File: src/rtl/shift_8x64_tap_reader_if.sv
// Bus bundle for the 8x64 tap reader: shift port, burst request channel, response channel, status.
interface shift_8x64_tap_reader_if;
  logic       shift;
  logic       shift_ready;
  logic [7:0] sr_in;
  logic       req_valid;
  logic       req_ready;
  logic [5:0] tap_sel;
  logic [2:0] req_len;
  logic       rsp_valid;
  logic       rsp_ready;
  logic [7:0] rsp_data;
  logic       rsp_err;
  logic       rsp_last;
  logic [6:0] fill;
  logic       overrun;

  modport master (
    output shift, sr_in, req_valid, tap_sel, req_len, rsp_ready,
    input  shift_ready, req_ready, rsp_valid, rsp_data, rsp_err, rsp_last, fill, overrun
  );

  modport slave (
    input  shift, sr_in, req_valid, tap_sel, req_len, rsp_ready,
    output shift_ready, req_ready, rsp_valid, rsp_data, rsp_err, rsp_last, fill, overrun
  );
endinterface

File: src/rtl/shift_8x64_tap_reader.sv
// 64-deep, 8-bit circular shift register with a burst tap reader.
// Tap 0 is the newest sample; shifts arriving during a burst are dropped and flagged as overrun.
module shift_8x64_tap_reader (
  input logic                     clk,
  input logic                     rst,
  shift_8x64_tap_reader_if.slave  bus
);
  typedef enum logic {IDLE, BURST} state_t;

  state_t     state_q;
  logic [7:0] mem_q [64];
  logic [5:0] wp_q, baseWp_q, tap_q;
  logic [6:0] fill_q, baseFill_q;
  logic [2:0] len_q, beat_q;
  logic       overrun_q, rspErr_q, rspLast_q;
  logic [7:0] rspData_q;

  logic       shiftAcc, reqAcc;
  logic [5:0] lkWp, lkAddr;
  logic [6:0] lkFill, lkTap;
  logic [2:0] lkBeat, lkLen;
  logic       lkErr, lkLast;
  logic [7:0] lkData;

  assign shiftAcc = bus.shift && (state_q == IDLE);
  assign reqAcc   = bus.req_valid && (state_q == IDLE) && !bus.shift;

  assign bus.shift_ready = (state_q == IDLE);
  assign bus.req_ready   = (state_q == IDLE) && !bus.shift;
  assign bus.rsp_valid   = (state_q == BURST);
  assign bus.rsp_data    = rspData_q;
  assign bus.rsp_err     = rspErr_q;
  assign bus.rsp_last    = rspLast_q;
  assign bus.fill        = fill_q;
  assign bus.overrun     = overrun_q;

  // Resolves the beat to be registered at the next edge: beat 0 of a new request
  // while idle, otherwise the following beat of the latched burst.
  always_comb begin
    lkWp   = wp_q;
    lkFill = fill_q;
    lkBeat = 3'd0;
    lkLen  = bus.req_len;
    lkTap  = {1'b0, bus.tap_sel};
    if (state_q == BURST) begin
      lkWp   = baseWp_q;
      lkFill = baseFill_q;
      lkBeat = beat_q + 3'd1;
      lkLen  = len_q;
      lkTap  = {1'b0, tap_q} + {4'b0000, lkBeat};
    end
    lkAddr = lkWp - 6'd1 - lkTap[5:0];
    lkErr  = lkTap[6] || (lkTap >= lkFill);
    lkData = lkErr ? 8'h00 : mem_q[lkAddr];
    lkLast = (lkBeat == lkLen);
  end

  // Sample storage carries no reset; fill=0 marks every tap invalid instead.
  always_ff @(posedge clk) begin
    if (shiftAcc) mem_q[wp_q] <= bus.sr_in;
  end

  always_ff @(posedge clk or posedge rst) begin
    if (rst) begin
      state_q    <= IDLE;
      wp_q       <= 6'd0;
      fill_q     <= 7'd0;
      overrun_q  <= 1'b0;
      baseWp_q   <= 6'd0;
      baseFill_q <= 7'd0;
      tap_q      <= 6'd0;
      len_q      <= 3'd0;
      beat_q     <= 3'd0;
      rspData_q  <= 8'h00;
      rspErr_q   <= 1'b0;
      rspLast_q  <= 1'b0;
    end else begin
      if (shiftAcc) begin
        wp_q <= wp_q + 6'd1;
        if (fill_q != 7'd64) fill_q <= fill_q + 7'd1;
      end
      if (bus.shift && (state_q != IDLE)) overrun_q <= 1'b1;

      case (state_q)
        IDLE: begin
          if (reqAcc) begin
            state_q    <= BURST;
            baseWp_q   <= wp_q;
            baseFill_q <= fill_q;
            tap_q      <= bus.tap_sel;
            len_q      <= bus.req_len;
            beat_q     <= 3'd0;
            rspData_q  <= lkData;
            rspErr_q   <= lkErr;
            rspLast_q  <= lkLast;
          end
        end
        BURST: begin
          if (bus.rsp_ready) begin
            if (rspLast_q) begin
              state_q   <= IDLE;
              rspLast_q <= 1'b0;
            end else begin
              beat_q    <= lkBeat;
              rspData_q <= lkData;
              rspErr_q  <= lkErr;
              rspLast_q <= lkLast;
            end
          end
        end
        default: state_q <= IDLE;
      endcase
    end
  end
endmodule

File: src/flat_wrapper.sv
// flat-port wrapper written by rule: the top's interface ports become plain ports
module shift_8x64_tap_reader_flat 
  (clk, rst, bus_shift, bus_sr_in, bus_req_valid, bus_tap_sel, bus_req_len, bus_rsp_ready, bus_shift_ready, bus_req_ready, bus_rsp_valid, bus_rsp_data, bus_rsp_err, bus_rsp_last, bus_fill, bus_overrun);
  shift_8x64_tap_reader_if bus_i ();
  input logic clk;
  input logic rst;
  input wire logic [$bits(bus_i.shift)-1:0] bus_shift;
  input wire logic [$bits(bus_i.sr_in)-1:0] bus_sr_in;
  input wire logic [$bits(bus_i.req_valid)-1:0] bus_req_valid;
  input wire logic [$bits(bus_i.tap_sel)-1:0] bus_tap_sel;
  input wire logic [$bits(bus_i.req_len)-1:0] bus_req_len;
  input wire logic [$bits(bus_i.rsp_ready)-1:0] bus_rsp_ready;
  output wire logic [$bits(bus_i.shift_ready)-1:0] bus_shift_ready;
  output wire logic [$bits(bus_i.req_ready)-1:0] bus_req_ready;
  output wire logic [$bits(bus_i.rsp_valid)-1:0] bus_rsp_valid;
  output wire logic [$bits(bus_i.rsp_data)-1:0] bus_rsp_data;
  output wire logic [$bits(bus_i.rsp_err)-1:0] bus_rsp_err;
  output wire logic [$bits(bus_i.rsp_last)-1:0] bus_rsp_last;
  output wire logic [$bits(bus_i.fill)-1:0] bus_fill;
  output wire logic [$bits(bus_i.overrun)-1:0] bus_overrun;
  assign bus_i.shift = bus_shift;
  assign bus_i.sr_in = bus_sr_in;
  assign bus_i.req_valid = bus_req_valid;
  assign bus_i.tap_sel = bus_tap_sel;
  assign bus_i.req_len = bus_req_len;
  assign bus_i.rsp_ready = bus_rsp_ready;
  assign bus_shift_ready = bus_i.shift_ready;
  assign bus_req_ready = bus_i.req_ready;
  assign bus_rsp_valid = bus_i.rsp_valid;
  assign bus_rsp_data = bus_i.rsp_data;
  assign bus_rsp_err = bus_i.rsp_err;
  assign bus_rsp_last = bus_i.rsp_last;
  assign bus_fill = bus_i.fill;
  assign bus_overrun = bus_i.overrun;
  shift_8x64_tap_reader u_core (.clk(clk), .rst(rst), .bus(bus_i));
endmodule
File: config.mk
export PLATFORM = ihp-sg13g2
export DESIGN_NAME = shift_8x64_tap_reader_flat
export DESIGN_NICKNAME = d
export VERILOG_FILES = /design/src/rtl/shift_8x64_tap_reader_if.sv /design/src/rtl/shift_8x64_tap_reader.sv /design/src/flat_wrapper.sv
export SDC_FILE = /design/constraint.sdc
export NUM_CORES = 1
export LEC_CHECK = 0
export ABC_AREA = 1
export ABC_CLOCK_PERIOD_IN_PS = 2400
export BUFFER_PORTS_ARGS = -buffer_cell sg13g2_buf_4
export CAP_MARGIN = 20
export CORE_MARGIN = 20
export CORE_UTILIZATION = 47
export DETAILED_ROUTE_END_ITERATION = 8
export SYNTH_ARGS = -nofsm -noshare
export SYNTH_HDL_FRONTEND = slang
export SYNTH_SLANG_ARGS = --single-unit
File: constraint.sdc
create_clock -name clk -period 2.4 [get_ports clk]
set_input_delay 0 -clock clk [delete_from_list [all_inputs] [get_ports clk]]
set_output_delay 0 -clock clk [all_outputs]
set_load 0.005 [all_outputs]
File: ihp-sg13g2_excerpts/config.mk
# From ihp-sg13g2/config.mk (excerpt)
# The design's config.mk overrides what is set with ?=.
export DONT_USE_CELLS += \
sg13g2_lgcp_1 \
sg13g2_sighold \
sg13g2_slgcp_1 \
sg13g2_dfrbp_2
export CORE_MARGIN ?= 17.5
export PLACE_DENSITY ?= 0.65
export MIN_ROUTING_LAYER    ?= Metal2
export MAX_ROUTING_LAYER    ?= Metal5
File: ihp-sg13g2_excerpts/tech.lef
# From ihp-sg13g2/lef/sg13g2_tech.lef (excerpt)
LAYER Metal2
  TYPE ROUTING ;
  DIRECTION VERTICAL ;
  PITCH 0.48 ;
  WIDTH 0.20 ;
END Metal2
LAYER Metal3
  TYPE ROUTING ;
  DIRECTION HORIZONTAL ;
  PITCH 0.42 ;
  WIDTH 0.20 ;
END Metal3
LAYER Metal4
  TYPE ROUTING ;
  DIRECTION VERTICAL ;
  PITCH 0.48 ;
  WIDTH 0.20 ;
END Metal4
LAYER Metal5
  TYPE ROUTING ;
  DIRECTION HORIZONTAL ;
  PITCH 0.42 ;
  WIDTH 0.20 ;
END Metal5
# From ihp-sg13g2/lef/sg13g2_stdcell.lef (excerpt)
SITE CoreSite
  CLASS CORE ;
  SIZE 0.48 BY 3.78 ;
END CoreSite
File: ihp-sg13g2_excerpts/setRC.tcl
# From ihp-sg13g2/setRC.tcl (excerpt)
# kohm/um and pF/um, for estimates until the routed wires are extracted.
set_layer_rc -layer Metal2 -resistance 2.53519E-03 -capacitance 1.69121E-04
set_layer_rc -layer Metal3 -resistance 1.54329E-03 -capacitance 1.82832E-04
set_layer_rc -layer Metal4 -resistance 6.31424E-04 -capacitance 1.66454E-04
set_layer_rc -layer Metal5 -resistance 6.84051E-04 -capacitance 8.57431E-05
set_wire_rc -signal -resistance 2.07259E-03 -capacitance 1.73072E-04
set_wire_rc -clock -resistance 2.48603E-03 -capacitance 1.44812E-04
File: ihp-sg13g2_excerpts/cells.lib
/* Parts of the Liberty data used for synthesis and timing (excerpt, values as in the source).
   Cells: for some kinds of gate, the type with the most total area after synthesis (run 1). It also
   covers part of the worst setup path after layout (run 1). Delay tables are given for some arcs of
   that path. Where several tables fit an arc's edges, the slowest sets its delay; tables that set
   no delay on this path are left out. The other tables are samples, cut to their first index
   points. Everything else is left out. */
/* ihp-sg13g2/lib/sg13g2_stdcell_typ_1p20V_25C.lib */
library (sg13g2_stdcell_typ_1p20V_25C) {
  delay_model : table_lookup;
  capacitive_load_unit (1,pf);
  leakage_power_unit : "1pW";
  time_unit : "1ns";
  voltage_unit : "1V";
  input_threshold_pct_fall : 50;
  input_threshold_pct_rise : 50;
  nom_temperature : 25;
  nom_voltage : 1.2;
  output_threshold_pct_fall : 50;
  output_threshold_pct_rise : 50;
  slew_lower_threshold_pct_fall : 20;
  slew_lower_threshold_pct_rise : 20;
  slew_upper_threshold_pct_fall : 80;
  slew_upper_threshold_pct_rise : 80;
  operating_conditions (sg13g2_stdcell_typ_1p20V_25C) {
    process : 1;
    temperature : 25;
    voltage : 1.2;
  }
  power_lut_template (POWER_7x7ds1) {
    variable_1 : input_transition_time;
    variable_2 : total_output_net_capacitance;
  }
  lu_table_template (TIMING_DELAY_7x7ds1) {
    variable_1 : input_net_transition;
    variable_2 : total_output_net_capacitance;
  }
  power_lut_template (passive_POWER_7x1ds1) {
    variable_1 : input_transition_time;
  }
  cell (sg13g2_a21oi_2) {
    area : 14.5152;
    pin (Y) {
      direction : "output";
      function : "!((A1*A2)+B1)";
      timing () {
        related_pin : "A2";
        timing_sense : negative_unate;
        timing_type : combinational;
        cell_rise (TIMING_DELAY_7x7ds1) {
          index_1 ("0.0186, 0.0966, 0.174, 0.3294, 0.6408, 1.263, 2.5074");
          index_2 ("0.001, 0.0468, 0.078, 0.1296, 0.216, 0.36, 0.6");
          values ( \
            "0.0509954, 0.185723, 0.276053, 0.425305, 0.674506, 1.09062, 1.78287", \
            "0.0785486, 0.218856, 0.309313, 0.458601, 0.708429, 1.12431, 1.81796", \
            "0.0945351, 0.246691, 0.338073, 0.487466, 0.737381, 1.15398, 1.84574", \
            "0.115043, 0.29586, 0.39299, 0.545452, 0.796008, 1.21197, 1.90491", \
            "0.139365, 0.374467, 0.487033, 0.653668, 0.913164, 1.33236, 2.02566", \
            "0.166534, 0.485578, 0.62723, 0.82579, 1.11708, 1.55978, 2.26214", \
            "0.203125, 0.633946, 0.824522, 1.08217, 1.43557, 1.9471, 2.70491" \
          );
        }
      }
    }
    pin (A1) {
      direction : "input";
      capacitance : 0.00581304;
    }
    pin (A2) {
      direction : "input";
      capacitance : 0.00608028;
    }
    pin (B1) {
      direction : "input";
      capacitance : 0.00564011;
    }
  }
  cell (sg13g2_buf_1) {
    area : 7.2576;
    cell_leakage_power : 110.317;
    pin (X) {
      direction : "output";
      function : "A";
    }
    pin (A) {
      direction : "input";
      capacitance : 0.00226339;
    }
  }
  cell (sg13g2_dfrbpq_1) {
    area : 48.9888;
    cell_leakage_power : 510.516;
    pin (Q) {
      direction : "output";
      function : "IQ";
    }
    pin (CLK) {
      direction : "input";
      capacitance : 0.00276968;
      internal_power () {
        rise_power (passive_POWER_7x1ds1) {
          index_1 ("0.0186, 0.0966");
          values ( \
            "0.0110468, 0.0106605" \
          );
        }
      }
    }
    pin (D) {
      direction : "input";
      capacitance : 0.00141962;
    }
    pin (RESET_B) {
      direction : "input";
      capacitance : 0.00508666;
    }
    ff (IQ,IQN) {
      clear : "RESET_B'";
      clocked_on : "CLK";
      next_state : "D";
    }
  }
  cell (sg13g2_mux2_1) {
    area : 18.144;
    cell_leakage_power : 246.339;
    pin (X) {
      direction : "output";
      function : "(!S*A0)+(S*A1)";
    }
    pin (A0) {
      direction : "input";
      capacitance : 0.00278055;
    }
    pin (A1) {
      direction : "input";
      capacitance : 0.00288461;
    }
    pin (S) {
      direction : "input";
      capacitance : 0.00505031;
    }
  }
  cell (sg13g2_nand2_1) {
    area : 7.2576;
    cell_leakage_power : 81.2456;
    pin (Y) {
      direction : "output";
      function : "!(A*B)";
      internal_power () {
        related_pin : "B";
        rise_power (POWER_7x7ds1) {
          index_1 ("0.0186, 0.0966");
          index_2 ("0.001, 0.0234, 0.039");
          values ( \
            "0.00191815, 0.00206323, 0.00203896", \
            "0.00176814, 0.00192937, 0.00193448" \
          );
        }
      }
    }
    pin (A) {
      direction : "input";
      capacitance : 0.00288593;
    }
    pin (B) {
      direction : "input";
      capacitance : 0.00297812;
    }
  }
  cell (sg13g2_nand3_1) {
    area : 9.072;
    pin (Y) {
      direction : "output";
      function : "!(A*B*C)";
      timing () {
        related_pin : "B";
        timing_sense : negative_unate;
        timing_type : combinational;
        cell_fall (TIMING_DELAY_7x7ds1) {
          index_1 ("0.0186, 0.0966, 0.174, 0.3294, 0.6408, 1.263, 2.5074");
          index_2 ("0.001, 0.0234, 0.039, 0.0648, 0.108, 0.18, 0.3");
          values ( \
            "0.0533148, 0.188643, 0.281644, 0.435409, 0.692412, 1.12095, 1.83511", \
            "0.0793009, 0.223065, 0.316535, 0.470481, 0.727995, 1.15692, 1.87092", \
            "0.0964369, 0.254611, 0.349713, 0.504202, 0.761771, 1.19054, 1.9057", \
            "0.119542, 0.308527, 0.411013, 0.569884, 0.82877, 1.25777, 1.97299", \
            "0.151558, 0.395689, 0.514605, 0.689952, 0.960926, 1.39386, 2.10871", \
            "0.19783, 0.52577, 0.675432, 0.886294, 1.19177, 1.65365, 2.38264", \
            "0.268195, 0.709684, 0.911292, 1.18024, 1.55747, 2.09096, 2.88425" \
          );
        }
      }
    }
    pin (A) {
      direction : "input";
      capacitance : 0.00287977;
    }
    pin (B) {
      direction : "input";
      capacitance : 0.00300949;
    }
    pin (C) {
      direction : "input";
      capacitance : 0.00297917;
    }
  }
  cell (sg13g2_o21ai_1) {
    area : 9.072;
    cell_leakage_power : 126.64;
    pin (Y) {
      direction : "output";
      function : "!((A1+A2)*B1)";
    }
    pin (A1) {
      direction : "input";
      capacitance : 0.00337155;
    }
    pin (A2) {
      direction : "input";
      capacitance : 0.0033406;
    }
    pin (B1) {
      direction : "input";
      capacitance : 0.00320963;
    }
  }
  cell (sg13g2_xnor2_1) {
    area : 14.5152;
    pin (Y) {
      direction : "output";
      function : "!(A^B)";
      timing () {
        related_pin : "B";
        timing_sense : positive_unate;
        timing_type : combinational;
        when : "A";
        cell_rise (TIMING_DELAY_7x7ds1) {
          index_1 ("0.0186, 0.0966, 0.174, 0.3294, 0.6408, 1.263, 2.5074");
          index_2 ("0.001, 0.0234, 0.039, 0.0648, 0.108, 0.18, 0.3");
          values ( \
            "0.0680719, 0.134896, 0.177704, 0.248856, 0.36832, 0.567506, 0.899342", \
            "0.100331, 0.168662, 0.211868, 0.283028, 0.402285, 0.601294, 0.933372", \
            "0.121679, 0.190904, 0.234317, 0.305513, 0.424818, 0.623668, 0.955764", \
            "0.151833, 0.223555, 0.266759, 0.337825, 0.457747, 0.656362, 0.988317", \
            "0.193827, 0.272249, 0.315637, 0.386263, 0.505466, 0.704191, 1.03646", \
            "0.248798, 0.339586, 0.384086, 0.45566, 0.573466, 0.77121, 1.1025", \
            "0.320612, 0.432492, 0.480335, 0.552726, 0.672576, 0.87284, 1.20327" \
          );
        }
      }
    }
    pin (A) {
      direction : "input";
      capacitance : 0.00562179;
    }
    pin (B) {
      direction : "input";
      capacitance : 0.00508831;
    }
  }
}
# Cells and area after synthesis (run 1), for the excerpt's cell types
[synth_cells_by_type] cell_type="dfrbpq_1" count=562 area_um2=27531.7
[synth_cells_by_type] cell_type="nand2_1" count=1082 area_um2=7852.7
[synth_cells_by_type] cell_type="o21ai_1" count=768 area_um2=6967.3
[synth_cells_by_type] cell_type="buf_1" count=200 area_um2=1451.5
[synth_cells_by_type] cell_type="mux2_1" count=49 area_um2=889.1
[synth_cells_by_type] cell_type="nand3_1" count=59 area_um2=535.2
[synth_cells_by_type] cell_type="xnor2_1" count=20 area_um2=290.3
[synth_cells_by_type] cell_type="a21oi_2" count=2 area_um2=29.0
[synth_cells_by_type] cell_type="other types (22)" count=743 area_um2=7625.8
[synth_cells_by_type] cell_type="all cells" count=3485 area_um2=53172.7

# Cell delays on the worst setup path of the routed design (run 1)
# Extracted parasitics: loads include the wires, and delays are computed at the effective capacitance, not at the whole load.
[layout_path_start] kind="flip-flop to flip-flop" launch_clk_at_ns=0.3500
[layout_arcs] cell_type="dfrbpq_2" pins="CLK -> Q" edge_in_out="rise -> rise" input_wire_delay_ns=0.0000 in_slew_ns=0.0247 output_load_pF=0.0443 arc_delay_ns=0.2380 t_out_ns=0.5880
[layout_arcs] cell_type="nand2_2" pins="B -> Y" edge_in_out="rise -> fall" input_wire_delay_ns=0.0004 in_slew_ns=0.0994 output_load_pF=0.0217 arc_delay_ns=0.1092 t_out_ns=0.6975
[layout_arcs] cell_type="nand2_2" pins="B -> Y" edge_in_out="fall -> rise" input_wire_delay_ns=0.0001 in_slew_ns=0.0804 output_load_pF=0.0104 arc_delay_ns=0.0602 t_out_ns=0.7578
[layout_arcs] cell_type="nand2_2" pins="A -> Y" edge_in_out="rise -> fall" input_wire_delay_ns=0.0001 in_slew_ns=0.0444 output_load_pF=0.0132 arc_delay_ns=0.0634 t_out_ns=0.8213
[layout_arcs] cell_type="nand2_1" pins="A -> Y" edge_in_out="fall -> rise" input_wire_delay_ns=0.0000 in_slew_ns=0.0534 output_load_pF=0.0062 arc_delay_ns=0.0493 t_out_ns=0.8707
[layout_arcs] cell_type="nand2_2" pins="A -> Y" edge_in_out="rise -> fall" input_wire_delay_ns=0.0000 in_slew_ns=0.0546 output_load_pF=0.0071 arc_delay_ns=0.0520 t_out_ns=0.9227
[layout_arcs] cell_type="nand3_1" pins="A -> Y" edge_in_out="fall -> rise" input_wire_delay_ns=0.0001 in_slew_ns=0.0387 output_load_pF=0.0077 arc_delay_ns=0.0523 t_out_ns=0.9751
[layout_arcs] cell_type="nand3_1" pins="A -> Y" edge_in_out="rise -> fall" input_wire_delay_ns=0.0001 in_slew_ns=0.0610 output_load_pF=0.0194 arc_delay_ns=0.1746 t_out_ns=1.1497
[layout_arcs] cell_type="buf_2" pins="A -> X" edge_in_out="fall -> fall" input_wire_delay_ns=0.0001 in_slew_ns=0.1816 output_load_pF=0.0095 arc_delay_ns=0.1348 t_out_ns=1.2846
[layout_arcs] cell_type="a21oi_2" pins="A2 -> Y" edge_in_out="fall -> rise" input_wire_delay_ns=0.0002 in_slew_ns=0.0333 output_load_pF=0.0156 arc_delay_ns=0.0995 t_out_ns=1.3843
[layout_arcs] cell_type="xnor2_1" pins="B -> Y" edge_in_out="rise -> rise" input_wire_delay_ns=0.0001 in_slew_ns=0.0876 output_load_pF=0.0038 arc_delay_ns=0.1052 t_out_ns=1.4897
[layout_arcs] cell_type="buf_2" pins="A -> X" edge_in_out="rise -> rise" input_wire_delay_ns=0.0000 in_slew_ns=0.0712 output_load_pF=0.0279 arc_delay_ns=0.1225 t_out_ns=1.6122
[layout_arcs] cell_type="buf_8" pins="A -> X" edge_in_out="rise -> rise" input_wire_delay_ns=0.0010 in_slew_ns=0.0673 output_load_pF=0.0844 arc_delay_ns=0.1106 t_out_ns=1.7239
[layout_arcs] cell_type="buf_2" pins="A -> X" edge_in_out="rise -> rise" input_wire_delay_ns=0.0025 in_slew_ns=0.0552 output_load_pF=0.0381 arc_delay_ns=0.1302 t_out_ns=1.8566
[layout_arcs] cell_type="nand2_1" pins="B -> Y" edge_in_out="rise -> fall" input_wire_delay_ns=0.0012 in_slew_ns=0.0870 output_load_pF=0.0055 arc_delay_ns=0.0773 t_out_ns=1.9351
[layout_arcs] cell_type="nand2_1" pins="A -> Y" edge_in_out="fall -> rise" input_wire_delay_ns=0.0000 in_slew_ns=0.0483 output_load_pF=0.0202 arc_delay_ns=0.0926 t_out_ns=2.0278
[layout_arcs] cell_type="nand2_1" pins="A -> Y" edge_in_out="rise -> fall" input_wire_delay_ns=0.0005 in_slew_ns=0.0949 output_load_pF=0.0072 arc_delay_ns=0.0836 t_out_ns=2.1120
[layout_arcs] cell_type="nand2_2" pins="A -> Y" edge_in_out="fall -> rise" input_wire_delay_ns=0.0001 in_slew_ns=0.0631 output_load_pF=0.0120 arc_delay_ns=0.0502 t_out_ns=2.1623
[layout_arcs] cell_type="nand2_2" pins="A -> Y" edge_in_out="rise -> fall" input_wire_delay_ns=0.0002 in_slew_ns=0.0440 output_load_pF=0.0107 arc_delay_ns=0.0573 t_out_ns=2.2198
[layout_arcs] cell_type="nand3_1" pins="C -> Y" edge_in_out="fall -> rise" input_wire_delay_ns=0.0002 in_slew_ns=0.0543 output_load_pF=0.0036 arc_delay_ns=0.0533 t_out_ns=2.2733
[layout_arcs] cell_type="nand3_1" pins="B -> Y" edge_in_out="rise -> fall" input_wire_delay_ns=0.0000 in_slew_ns=0.0584 output_load_pF=0.0065 arc_delay_ns=0.1010 t_out_ns=2.3743
[layout_arcs] cell_type="nand2_2" pins="A -> Y" edge_in_out="fall -> rise" input_wire_delay_ns=0.0001 in_slew_ns=0.0923 output_load_pF=0.0025 arc_delay_ns=0.0408 t_out_ns=2.4152
[layout_path_end] arrival_time_ns=2.4152 required_time_ns=2.6209 slack_ns=0.2057

==> results of run 1 <==
metrics by stage:
step                setup slack (ps)  TNS (ps)
floorplan                        577         0
global placement                21.2         0
detailed placement             -44.3     -58.4
CTS                             18.4         0
global route                   -29.7      -163
finish                           206         0
worst reg2reg max path: stages (launching register included):
cell	delay, ps
dfrbpq_2	240
nand2_2	110
nand2_2	60
nand2_2	60
nand2_1	50
nand2_2	50
nand3_1	50
nand3_1	170
buf_2	130
a21oi_2	100
xnor2_1	110
buf_2	120
buf_8	110
buf_2	130
nand2_1	80
nand2_1	90
nand2_1	80
nand2_2	50
nand2_2	60
nand3_1	50
nand3_1	100
nand2_2	40
what timing repair did:
| action | CTS | global route |
|---|---|---|
| resized for setup | 3 | 49 |
| hold endpoints to repair | 30 | 0 |
| hold buffers | 18 | 0 |
| setup endpoints to repair | 8 | 8 |
| setup buffers | 3 | 20 |
| pin swaps | 2 | 14 |
cell usage after synthesis (all sizes together):
cell type,instances,area [um2]
nand2,1152,8610
o21ai,768,6970
dfrbpq,562,27500
nand2b,410,3770
buf,334,3530
nand3,59,535
inv,57,359
mux2,49,889
nor2,24,178
xnor2,20,290
nor3,17,154
a21oi,16,156
xor2,6,87.1
nand4,4,43.5
nor2b,3,30.8
a22oi,2,21.7
a21o,1,12.7
tiehi,1,7.26
final timing paths:
kind / from / to / slack [ps] / depth (start not counted)
worst max-delay path: u_core.beat_q[0]$_DFFE_PP0P_ / u_core.bus.rsp_data[0]$_DFFE_PP0P_ / 210 / 21
worst min-delay path: bus_sr_in[0] / u_core.mem_q[38][0]$_DFFE_PP_ / 90 / 3
worst max register to register: u_core.beat_q[0]$_DFFE_PP0P_ / u_core.bus.rsp_data[0]$_DFFE_PP0P_ / 210 / 21
worst min register to register: u_core.mem_q[14][2]$_DFFE_PP_ / u_core.mem_q[14][2]$_DFFE_PP_ / 280 / 2
max in group asynchronous: rst / u_core.wp_q[4]$_DFFE_PP0P_ / 1410 / 5
min in group asynchronous: rst / u_core.bus.overrun$_DFFE_PP0P_ / 380 / 3
layer usage:
metal	vias up	global-route usage (%)	wire length (um)
Metal2	10900	23.9	56600
Metal5	-	0	0
Metal3	367	16.6	50000
Metal4	0	0.0828	3090
Metal1	12800	-	-
final cells by class:
type | instances | area share (%)
multi-input combinational | 2531 | 34.5
tie | 512 | 5.89
inverter | 57 | 0.569
sequential | 562 | 43.6
timing repair buffer | 564 | 8.32
clock buffer | 98 | 7.05
cells by family (layout without fill, tap and decap cells):
kind of cell | after synthesis | count (layout)
simple gates | 1669 | 1669
compound gates | 787 | 787
flops | 562 | 562
buf+inv | 391 | 719
mux | 49 | 49
xor+xnor | 26 | 26
other cells | 1 | 512
flip-flops by register name, indices dropped and copies added (netlist names), 3 cells and up:
| signal | flops |
|---|---|
| u_core.tap_q | 6 |
| u_core.wp_q | 6 |
| u_core.beat_q | 3 |
| u_core.baseFill_q | 7 |
| u_core.bus.fill | 7 |
| u_core.mem_q | 512 |
| u_core.len_q | 3 |
| u_core.bus.rsp_data | 8 |
| u_core.baseWp_q | 6 |
==> results.toml, run 1 <==
[die]
die_h_um = 376
rows = 88
taps = 0
ios = 43
die_area_um2 = 142000
initial_core_util_pct = 47.6
core-area_um2 = 112000
die_w_um = 376

[finish]
mostFrequentLayoutCell = "nand2_1"
diodes = 0
regArea_um2 = 27500
nFillCells = 6125
final_nets = 4338
final_cells = 4324
drive_above_1_share_pct = 8.77
area_delta_synth_final_pct = 18.7
multi_input_area_um2 = 21800
layout_common_cells = "nand2_1 (1,071), o21ai_1 (768), dfrbpq_1 (561)"
final_core_util_pct = 56.4
finish.instance_area_um2 = 63100

[timing]
drv_fanout = 1
fin_worst_skew_ps = 17.6
finalSetupViolations = 0
slew_headroom_pct = 74.3
worstMarginPinSlew_ps = 645
fin_worst_hold_slack_ps = 90.6
finalHoldViolations = 0
slew_violations = 0
fmax_mhz = 456
fin_crit_sh_pct = 91.4
period_needed_ps = 2190

[place]
place.gp.congestion = 0.478
placed_area_um2 = 58000
hpwl_um = 82800
io_buffer_count = 42
dp_cells = 4186

[critical_path]
cp_data_required_time_ps = 2620
crit_fanout = 8
crit_family = "simple AND/OR/NAND/NOR gates"
cp_num_buf_inv = 4
critPathCaptureType = "flip-flop"
slowest_stage = "dfrbpq_2"
crit_top_cell = "nand2_2"
crit_arrival_ps = 2420
crit_chain = "nand2_2, nand2_2, nand2_2, nand2_1, nand2_2, nand3_1, nand3_1, buf_2, a21oi_2, xnor2_1, buf_2, buf_8, buf_2, nand2_1, nand2_1, nand2_1, nand2_2, nand2_2, nand3_1, nand3_1, nand2_2"
worst-setup-path-type = "reg -> reg"
cp-start-kind = "flip-flop"
worst_path_largest_cell_delay_ps = 240

[detailed_routing]
finalWirelength_um = 110000
vias = 24100
ant_nets = 0
detail_route.vias_per_cell = 5.56
drt_iter0_drc = 1229
wl_per_cell_um = 25.4
firstDrtPassIters = 4
drc_errors = 0

[outcome]
status = "finished, violations left"
violations = "fanout limit"

[synthesis]
synth-warning-count = 1
synthesis.instances = 3485
synth_compound_area_share_pct = 13.5
synthDistinctLibCells = 30
ys_ff_latch = 562
yosys.area_share.simple_pct = 25.1
synth_mux_area_share_pct = 1.67
synthXorXnorAreaFrac_pct = 0.710
synth-seq-area-share_pct = 51.8
syn_avg_cell_area_um2 = 15.3
netlist_area_um2 = 53200
synth_comb_area_leader = "simple AND/OR/NAND/NOR gates"

[clock_tree]
cts.htree.levels = 4
cts_buffers = 88
cts_tree = "done"
cts_root_buffer = "buf_16"
cts_max_path_buffers = 3
cts.sinks = 562
clkTransAtPathRegs_ps = 30
insertion_delay_ps = 350

[global_routing]
grt_max_degree = 17
grt_remaining_overflow = 0
antenna_found_initial = 0
grt_util_all_layers_pct = 9.97
grt_pass1_wl_um = 166000
grt_pass1_vias = 24100

[worst_hold_path]
hold_class = "in -> reg"

[job]
cap_violations = 0
Power of run 1 is left out: the tool's default activity adds up to more than one toggle a clock period on the data nets, which glitch-free logic cannot reach.
==> run 2: changes to the inputs <==
--- a/config.mk
+++ b/config.mk
@@ -12,6 +12,7 @@
 export CORE_MARGIN = 20
 export CORE_UTILIZATION = 47
 export DETAILED_ROUTE_END_ITERATION = 8
+export REMOVE_ABC_BUFFERS = 1
 export SYNTH_ARGS = -nofsm -noshare
 export SYNTH_HDL_FRONTEND = slang
 export SYNTH_SLANG_ARGS = --single-unit
==> run 2 against run 1 <==
Effect of this change:
- worst setup slack lost 70 ps
- register-to-register slack got worse by 70 ps
- cell count down 0.37%
- core utilization down 0.13 points
- clock-buffer cell count unchanged
- via count decreased by 0.85%
- critical path depth down 3
- sequential share of layout area rose by 0.10 points
- flip-flop and latch count unchanged
- clock skew decreased by 11 ps
- the run still ends with fanout limit unresolved
- first-iteration DRC count down 12%
- die area stayed put
==> results.toml, run 2 (synthesized netlist as in run 1, its figures left out) <==
[global_routing]
antenna_found_initial = 0
grt_pass1_wl_um = 162000
grt_pass1_vias = 24000
grt_util_all_layers_pct = 9.72
grt_remaining_overflow = 0
grt_max_degree = 17

[place]
hpwl_um = 82800
place.gp.congestion = 0.503
dp_cells = 4182
io_buffer_count = 42

[detailed_routing]
detail_route.vias_per_cell = 5.54
ant_nets = 0
firstDrtPassIters = 5
finalWirelength_um = 108000
drt_iter0_drc = 1082
wl_per_cell_um = 25.0
vias = 23900
drc_errors = 0

[worst_hold_path]
hold_path_end = "u_core.mem_q[52][4]$_DFFE_PP_"
hold_class = "in -> reg"
hp-start = "bus_sr_in[4]"
hold_depth = 3

[timing]
slew_violations = 0
slew_headroom_pct = 76.1
grt_setup_unrepaired = "true"
fmax_mhz = 442
fin_worst_skew_ps = 6.93
fin_worst_hold_slack_ps = 40.4
period_needed_ps = 2260
tns_ps = 0
fin_crit_sh_pct = 94.3
finalHoldViolations = 0
worstMarginPinSlew_ps = 600
drv_fanout = 1
finalSetupViolations = 0

[critical_path]
reg2reg_depth = 18
crit_fanout = 8
crit_arrival_ps = 2490
worst-setup-path-type = "reg -> reg"
critPathCaptureType = "flip-flop"
cp_data_required_time_ps = 2620
r2r_slack_ps = 140
reg2reg_to = "u_core.bus.rsp_data[4]$_DFFE_PP0P_"
cp-start-kind = "flip-flop"
r2r_start = "u_core.beat_q[0]$_DFFE_PP0P_"

[clock_tree]
cts.sinks = 562
cts_tree = "done"
clkTransAtPathRegs_ps = 30
cts.htree.levels = 4
cts_buffers = 88
cts_max_path_buffers = 3
insertion_delay_ps = 340
cts_root_buffer = "buf_16"

[die]
initial_core_util_pct = 47.6
core-area_um2 = 112000
die_h_um = 376
ios = 43
rows = 88
taps = 0
die_area_um2 = 142000
die_w_um = 376

[outcome]
status = "finished, violations left"
violations = "fanout limit"

[finish]
nFillCells = 6166
top_register = "u_core.mem_q"
drive_above_1_share_pct = 8.33
layout_common_cells = "nand2_1 (1,080), o21ai_1 (768), dfrbpq_1 (560)"
largest_register_ffs = 512
final_cells = 4308
mostFrequentLayoutCell = "nand2_1"
diodes = 0
area_delta_synth_final_pct = 18.4
final_nets = 4322

[job]
cap_violations = 0
[run 2: changes by cell type in the layout (fill, tap and decap cells not counted), sizes merged]
cell  delta
buf     -16
[run 2: how the worst max path moves through the flow]
| stage | start | end | depth (start not counted) |
|---|---|---|---|
| 5_1_grt | u_core.beat_q[0]$_DFFE_PP0P_ | u_core.bus.rsp_data[0]$_DFFE_PP0P_ | 20 |
| 2_1_floorplan | u_core.bus.rsp_valid$_DFF_PP0_ | u_core.bus.rsp_data[2]$_DFFE_PP0P_ | 15 |
| 4_1_cts | u_core.beat_q[0]$_DFFE_PP0P_ | u_core.bus.rsp_data[4]$_DFFE_PP0P_ | 21 |
| 6_report | u_core.beat_q[0]$_DFFE_PP0P_ | u_core.bus.rsp_data[4]$_DFFE_PP0P_ | 18 |
| 3_3_place_gp | u_core.bus.rsp_valid$_DFF_PP0_ | u_core.bus.rsp_data[4]$_DFFE_PP0P_ | 19 |
| 3_5_place_dp | u_core.bus.rsp_valid$_DFF_PP0_ | u_core.bus.rsp_data[1]$_DFFE_PP0P_ | 19 |
[run 2: cell type report]
class                      count  area [um2]  share of cell area (%)
timing repair buffer         548        5130                    8.16
clock buffer                  98        4450                    7.06
inverter                      57         359                   0.571
tie                          512        3720                    5.90
sequential                   562       27500                    43.7
multi-input combinational   2531       21800                    34.6
[run 2: worst max-delay path: stages (launching register included)]
cell and delay (ps):
dfrbpq_2 230, nand2_2 110, nand2_2 60, nand2_2 60, nand3_1 70, nand3_1 110
nand3_1 70, buf_4 120, a21oi_2 90, o21ai_1 240, nand2_2 100, nand2_2 50
xnor2_1 90, buf_2 190, buf_1 220, nand2_1 120, nand3_1 60, nand3_1 120
nand2_2 40
[run 2: routing by layer]
| metal | share of wire (%) | routed length (um) | track usage [%] |
|---|---|---|---|
| Metal3 | 47 | 50400 | 16.7 |
| Metal2 | 50 | 54200 | 22.6 |
| Metal4 | 2.7 | 2910 | 0.0769 |
| Metal5 | 0.019 | 20 | 0 |
[run 2: what timing repair did]
item	in CTS	in global routing
setup endpoints to repair	4	8
gates resized for setup	0	29
endpoints found under the hold margin	34	0
setup buffers	1	9
gates cloned	0	0
hold buffers	18	0
pin swaps	1	8
[run 2: through the flow]
stage	area, um2	setup slack (ps)	util [%]
2_1_floorplan	53400	-10020	-
3_3_place_gp	58000	-25.9	51.9
3_5_place_dp	58000	-0.961	51.9
4_1_cts	62800	3.47	56.1
5_1_grt	62900	-10.5	56.3
6_report	62900	136	56.3
Power of run 2 is left out for the same reason.
==> run 3: changes to the inputs <==
--- a/config.mk
+++ b/config.mk
@@ -5,14 +5,15 @@
 export SDC_FILE = /design/constraint.sdc
 export NUM_CORES = 1
 export LEC_CHECK = 0
-export ABC_AREA = 1
 export ABC_CLOCK_PERIOD_IN_PS = 2400
 export BUFFER_PORTS_ARGS = -buffer_cell sg13g2_buf_4
 export CAP_MARGIN = 20
 export CORE_MARGIN = 20
 export CORE_UTILIZATION = 47
 export DETAILED_ROUTE_END_ITERATION = 8
+export PLACE_DENSITY = 0.68
 export REMOVE_ABC_BUFFERS = 1
+export SLEW_MARGIN = 20
 export SYNTH_ARGS = -nofsm -noshare
 export SYNTH_HDL_FRONTEND = slang
 export SYNTH_SLANG_ARGS = --single-unit
==> run 3 against run 2 <==
Effect of this change:
- the run still ends with fanout limit unresolved
- cell count down 38%
- register-to-register slack is essentially flat
- core utilization up 0.14 points
- worst setup slack worse by 2.3 ps
- non-clock buffer count fell by 197
- final area decreased by 6.6%
- wire length down 14%
- clock skew up 2.4 ps
- via count shrank 31%
- die area decreased by 6.2%
- clock-buffer cell count did not move
- critical path type unchanged
==> results.toml, run 3 <==
[place]
placed_area_um2 = 53900
io_buffer_count = 42
dp_cells = 2533
hpwl_um = 69900
place.gp.congestion = 0.492

[synthesis]
synth_ff_type = "dfrbpq_1"
synth_top_area_cell = "dfrbpq_1"
ys_ff_latch = 562
synthTopCellsByArea = "dfrbpq_1 (56%), mux2_1 (20%), mux4_1 (10%)"
syn_avg_cell_area_um2 = 25.7
synthesis.instances = 1929
synthDistinctLibCells = 37
synthTopCellsByCount = "dfrbpq_1 (562), mux2_1 (558), buf_1 (178), mux4_1 (136), nor2_1 (66)"
synth-seq-area-share_pct = 55.6
synth.most_common_cell = "dfrbpq_1"
netlist_area_um2 = 49500
synth-warning-count = 1
synth_top_area_share_pct = 55.6

[die]
taps = 0
die_area_um2 = 133000
die_h_um = 364
die_w_um = 364
initial_core_util_pct = 47.5
rows = 85
ios = 43
core-area_um2 = 104000

[timing]
fin_crit_sh_pct = 94.4
slew_headroom_pct = 80.0
slew_violations = 0
worstMarginPinSlew_ps = 501
finalSetupViolations = 0
grt_setup_unrepaired = "false"
tns_ps = 0
fin_worst_skew_ps = 9.36
drv_fanout = 1
period_needed_ps = 2270
finalHoldViolations = 0
fmax_mhz = 441

[finish]
mostFrequentLayoutCell = "dfrbpq_1"
multi_input_area_um2 = 19600
layout_common_cells = "dfrbpq_1 (562), mux2_1 (558), tiehi (512)"
diodes = 0
regArea_um2 = 27500
final_nets = 2669
top_register = "u_core.mem_q"
largest_register_ffs = 512
nFillCells = 5096
finish.instance_area_um2 = 58800
drive_above_1_share_pct = 7.83
area_delta_synth_final_pct = 18.8
final_cells = 2655

[critical_path]
cp_data_required_time_ps = 2610
crit_top_cell = "a221oi_1"
critPathCaptureType = "flip-flop"
cp-start-kind = "flip-flop"
crit_arrival_ps = 2480
r2r_slack_ps = 130
crit_fanout = 7
crit_chain = "and2_2, a221oi_1, mux2_2, nand2_1, a21oi_1, o21ai_1, a21o_2, buf_1, buf_2, a221oi_1, nand3b_1, a221oi_1, nand3b_1"
worst_path_largest_cell_delay_ps = 260
worst-setup-path-type = "reg -> reg"
slowest_stage = "a221oi_1"

[detailed_routing]
finalWirelength_um = 93000
detail_route.vias_per_cell = 6.23
drc_errors = 0
wl_metal4_um = 2090
wl_metal3_um = 42300
drt_iter0_drc = 668
vias = 16500
drt-metal2-wl_um = 48500
wl_per_cell_um = 35.0
ant_nets = 0
firstDrtPassIters = 5

[clock_tree]
cts.sinks = 562
cts_root_buffer = "buf_16"
cts_buffers = 88
clkTransAtPathRegs_ps = 20
cts.htree.levels = 4
insertion_delay_ps = 330
cts_max_path_buffers = 3
cts_tree = "done"

[global_routing]
grt_pass1_vias = 18200
grt_max_degree = 17
grt_pass1_wl_um = 140000
antenna_found_initial = 0
grt_remaining_overflow = 0
grt_util_all_layers_pct = 9.19

[outcome]
status = "finished, violations left"
violations = "fanout limit"

[pwr]
vdd_ir_drop_max_uv = 16200
pwr_density_cell_nw_per_um2 = 693
leakagePower_uw = 3.25

[worst_hold_path]
hold_class = "in -> reg"

[job]
cap_violations = 0
[run 3: cell types whose count changed after synthesis, sizes merged, moves of 43 or more]
cell | before | now
buf | 334 | 233
inv | 57 | 13
mux2 | 49 | 559
mux4 | 0 | 136
nand2 | 1152 | 59
nand2b | 410 | 38
nor2 | 24 | 67
o21ai | 768 | 24
[run 3: layout make-up]
class	count	area share, %
multi-input cells	1119	33.3
tie cells	512	6.32
inverters	13	0.120
clock buffers	98	7.56
repair buffers	351	5.85
flip-flops and latches	562	46.8
[run 3: final timing paths]
path,from,endpoint,cells past startpoint
max,u_core.beat_q[0]$_DFFE_PP0P_,u_core.bus.rsp_data[5]$_DFFE_PP0P_,13
min,bus_req_len[1],u_core.len_q[1]$_DFFE_PP0P_,3
max reg2reg,u_core.beat_q[0]$_DFFE_PP0P_,u_core.bus.rsp_data[5]$_DFFE_PP0P_,13
min reg2reg,u_core.baseFill_q[2]$_DFFE_PP0P_,u_core.baseFill_q[2]$_DFFE_PP0P_,2
max in group asynchronous,rst,u_core.bus.rsp_data[7]$_DFFE_PP0P_,6
min in group asynchronous,rst,u_core.len_q[2]$_DFFE_PP0P_,3
[run 3: what timing repair did]
| action | in CTS | in global routing |
|---|---|---|
| setup endpoints to repair | 0 | 6 |
| resized for setup | 0 | 5 |
| hold buffers | 22 | 0 |
| hold endpoints to repair | 57 | 0 |
| setup buffers | 0 | 2 |
[run 3: kinds of logic after synthesis]
kind of cell | share of synthesized area [%]
flops | 55.6
mux | 31.0
buf+inv | 4.82
simple gates | 5.53
compound gates | 1.95
other cells | 0.0147
xor+xnor | 1.09
[run 3: metal layers]
layer   track usage [%]  part of all wire (%)
Metal3             15.3                    46
Metal2             21.9                    52
Metal5                0                0.0022
Metal4            0.223                   2.3
[run 3: power breakdown]
part           switching (uW)  internal [uW]  total, uW
Sequential                612          14500      15200
Clock                    2860           5920       8780
Combinational            6420          10400      16800
[run 3: stage by stage]
| stage | setup WS, ps | total power, uW | hold slack [ps] | utilization, % |
|---|---|---|---|---|
| finish | 133 | 40700 | 256 | 56.5 |
| CTS | 123 | 40700 | 176 | 56.4 |
| global route | 24.5 | 42100 | 185 | 56.5 |
| global placement | 146 | 31800 | 201 | 51.8 |
| floorplan | -7560 | 23800 | 37.2 | - |
| detailed placement | 127 | 31900 | 203 | 51.8 |
[run 3: critical path: cells and delay by family (launching register included)]
family / cells / cell delay (ps)
compound gates: 6 / 920
flops: 1 / 240
mux: 1 / 240
simple gates: 4 / 450
buf+inv: 2 / 300
Note: power is estimated with default switching activity, not from simulation.
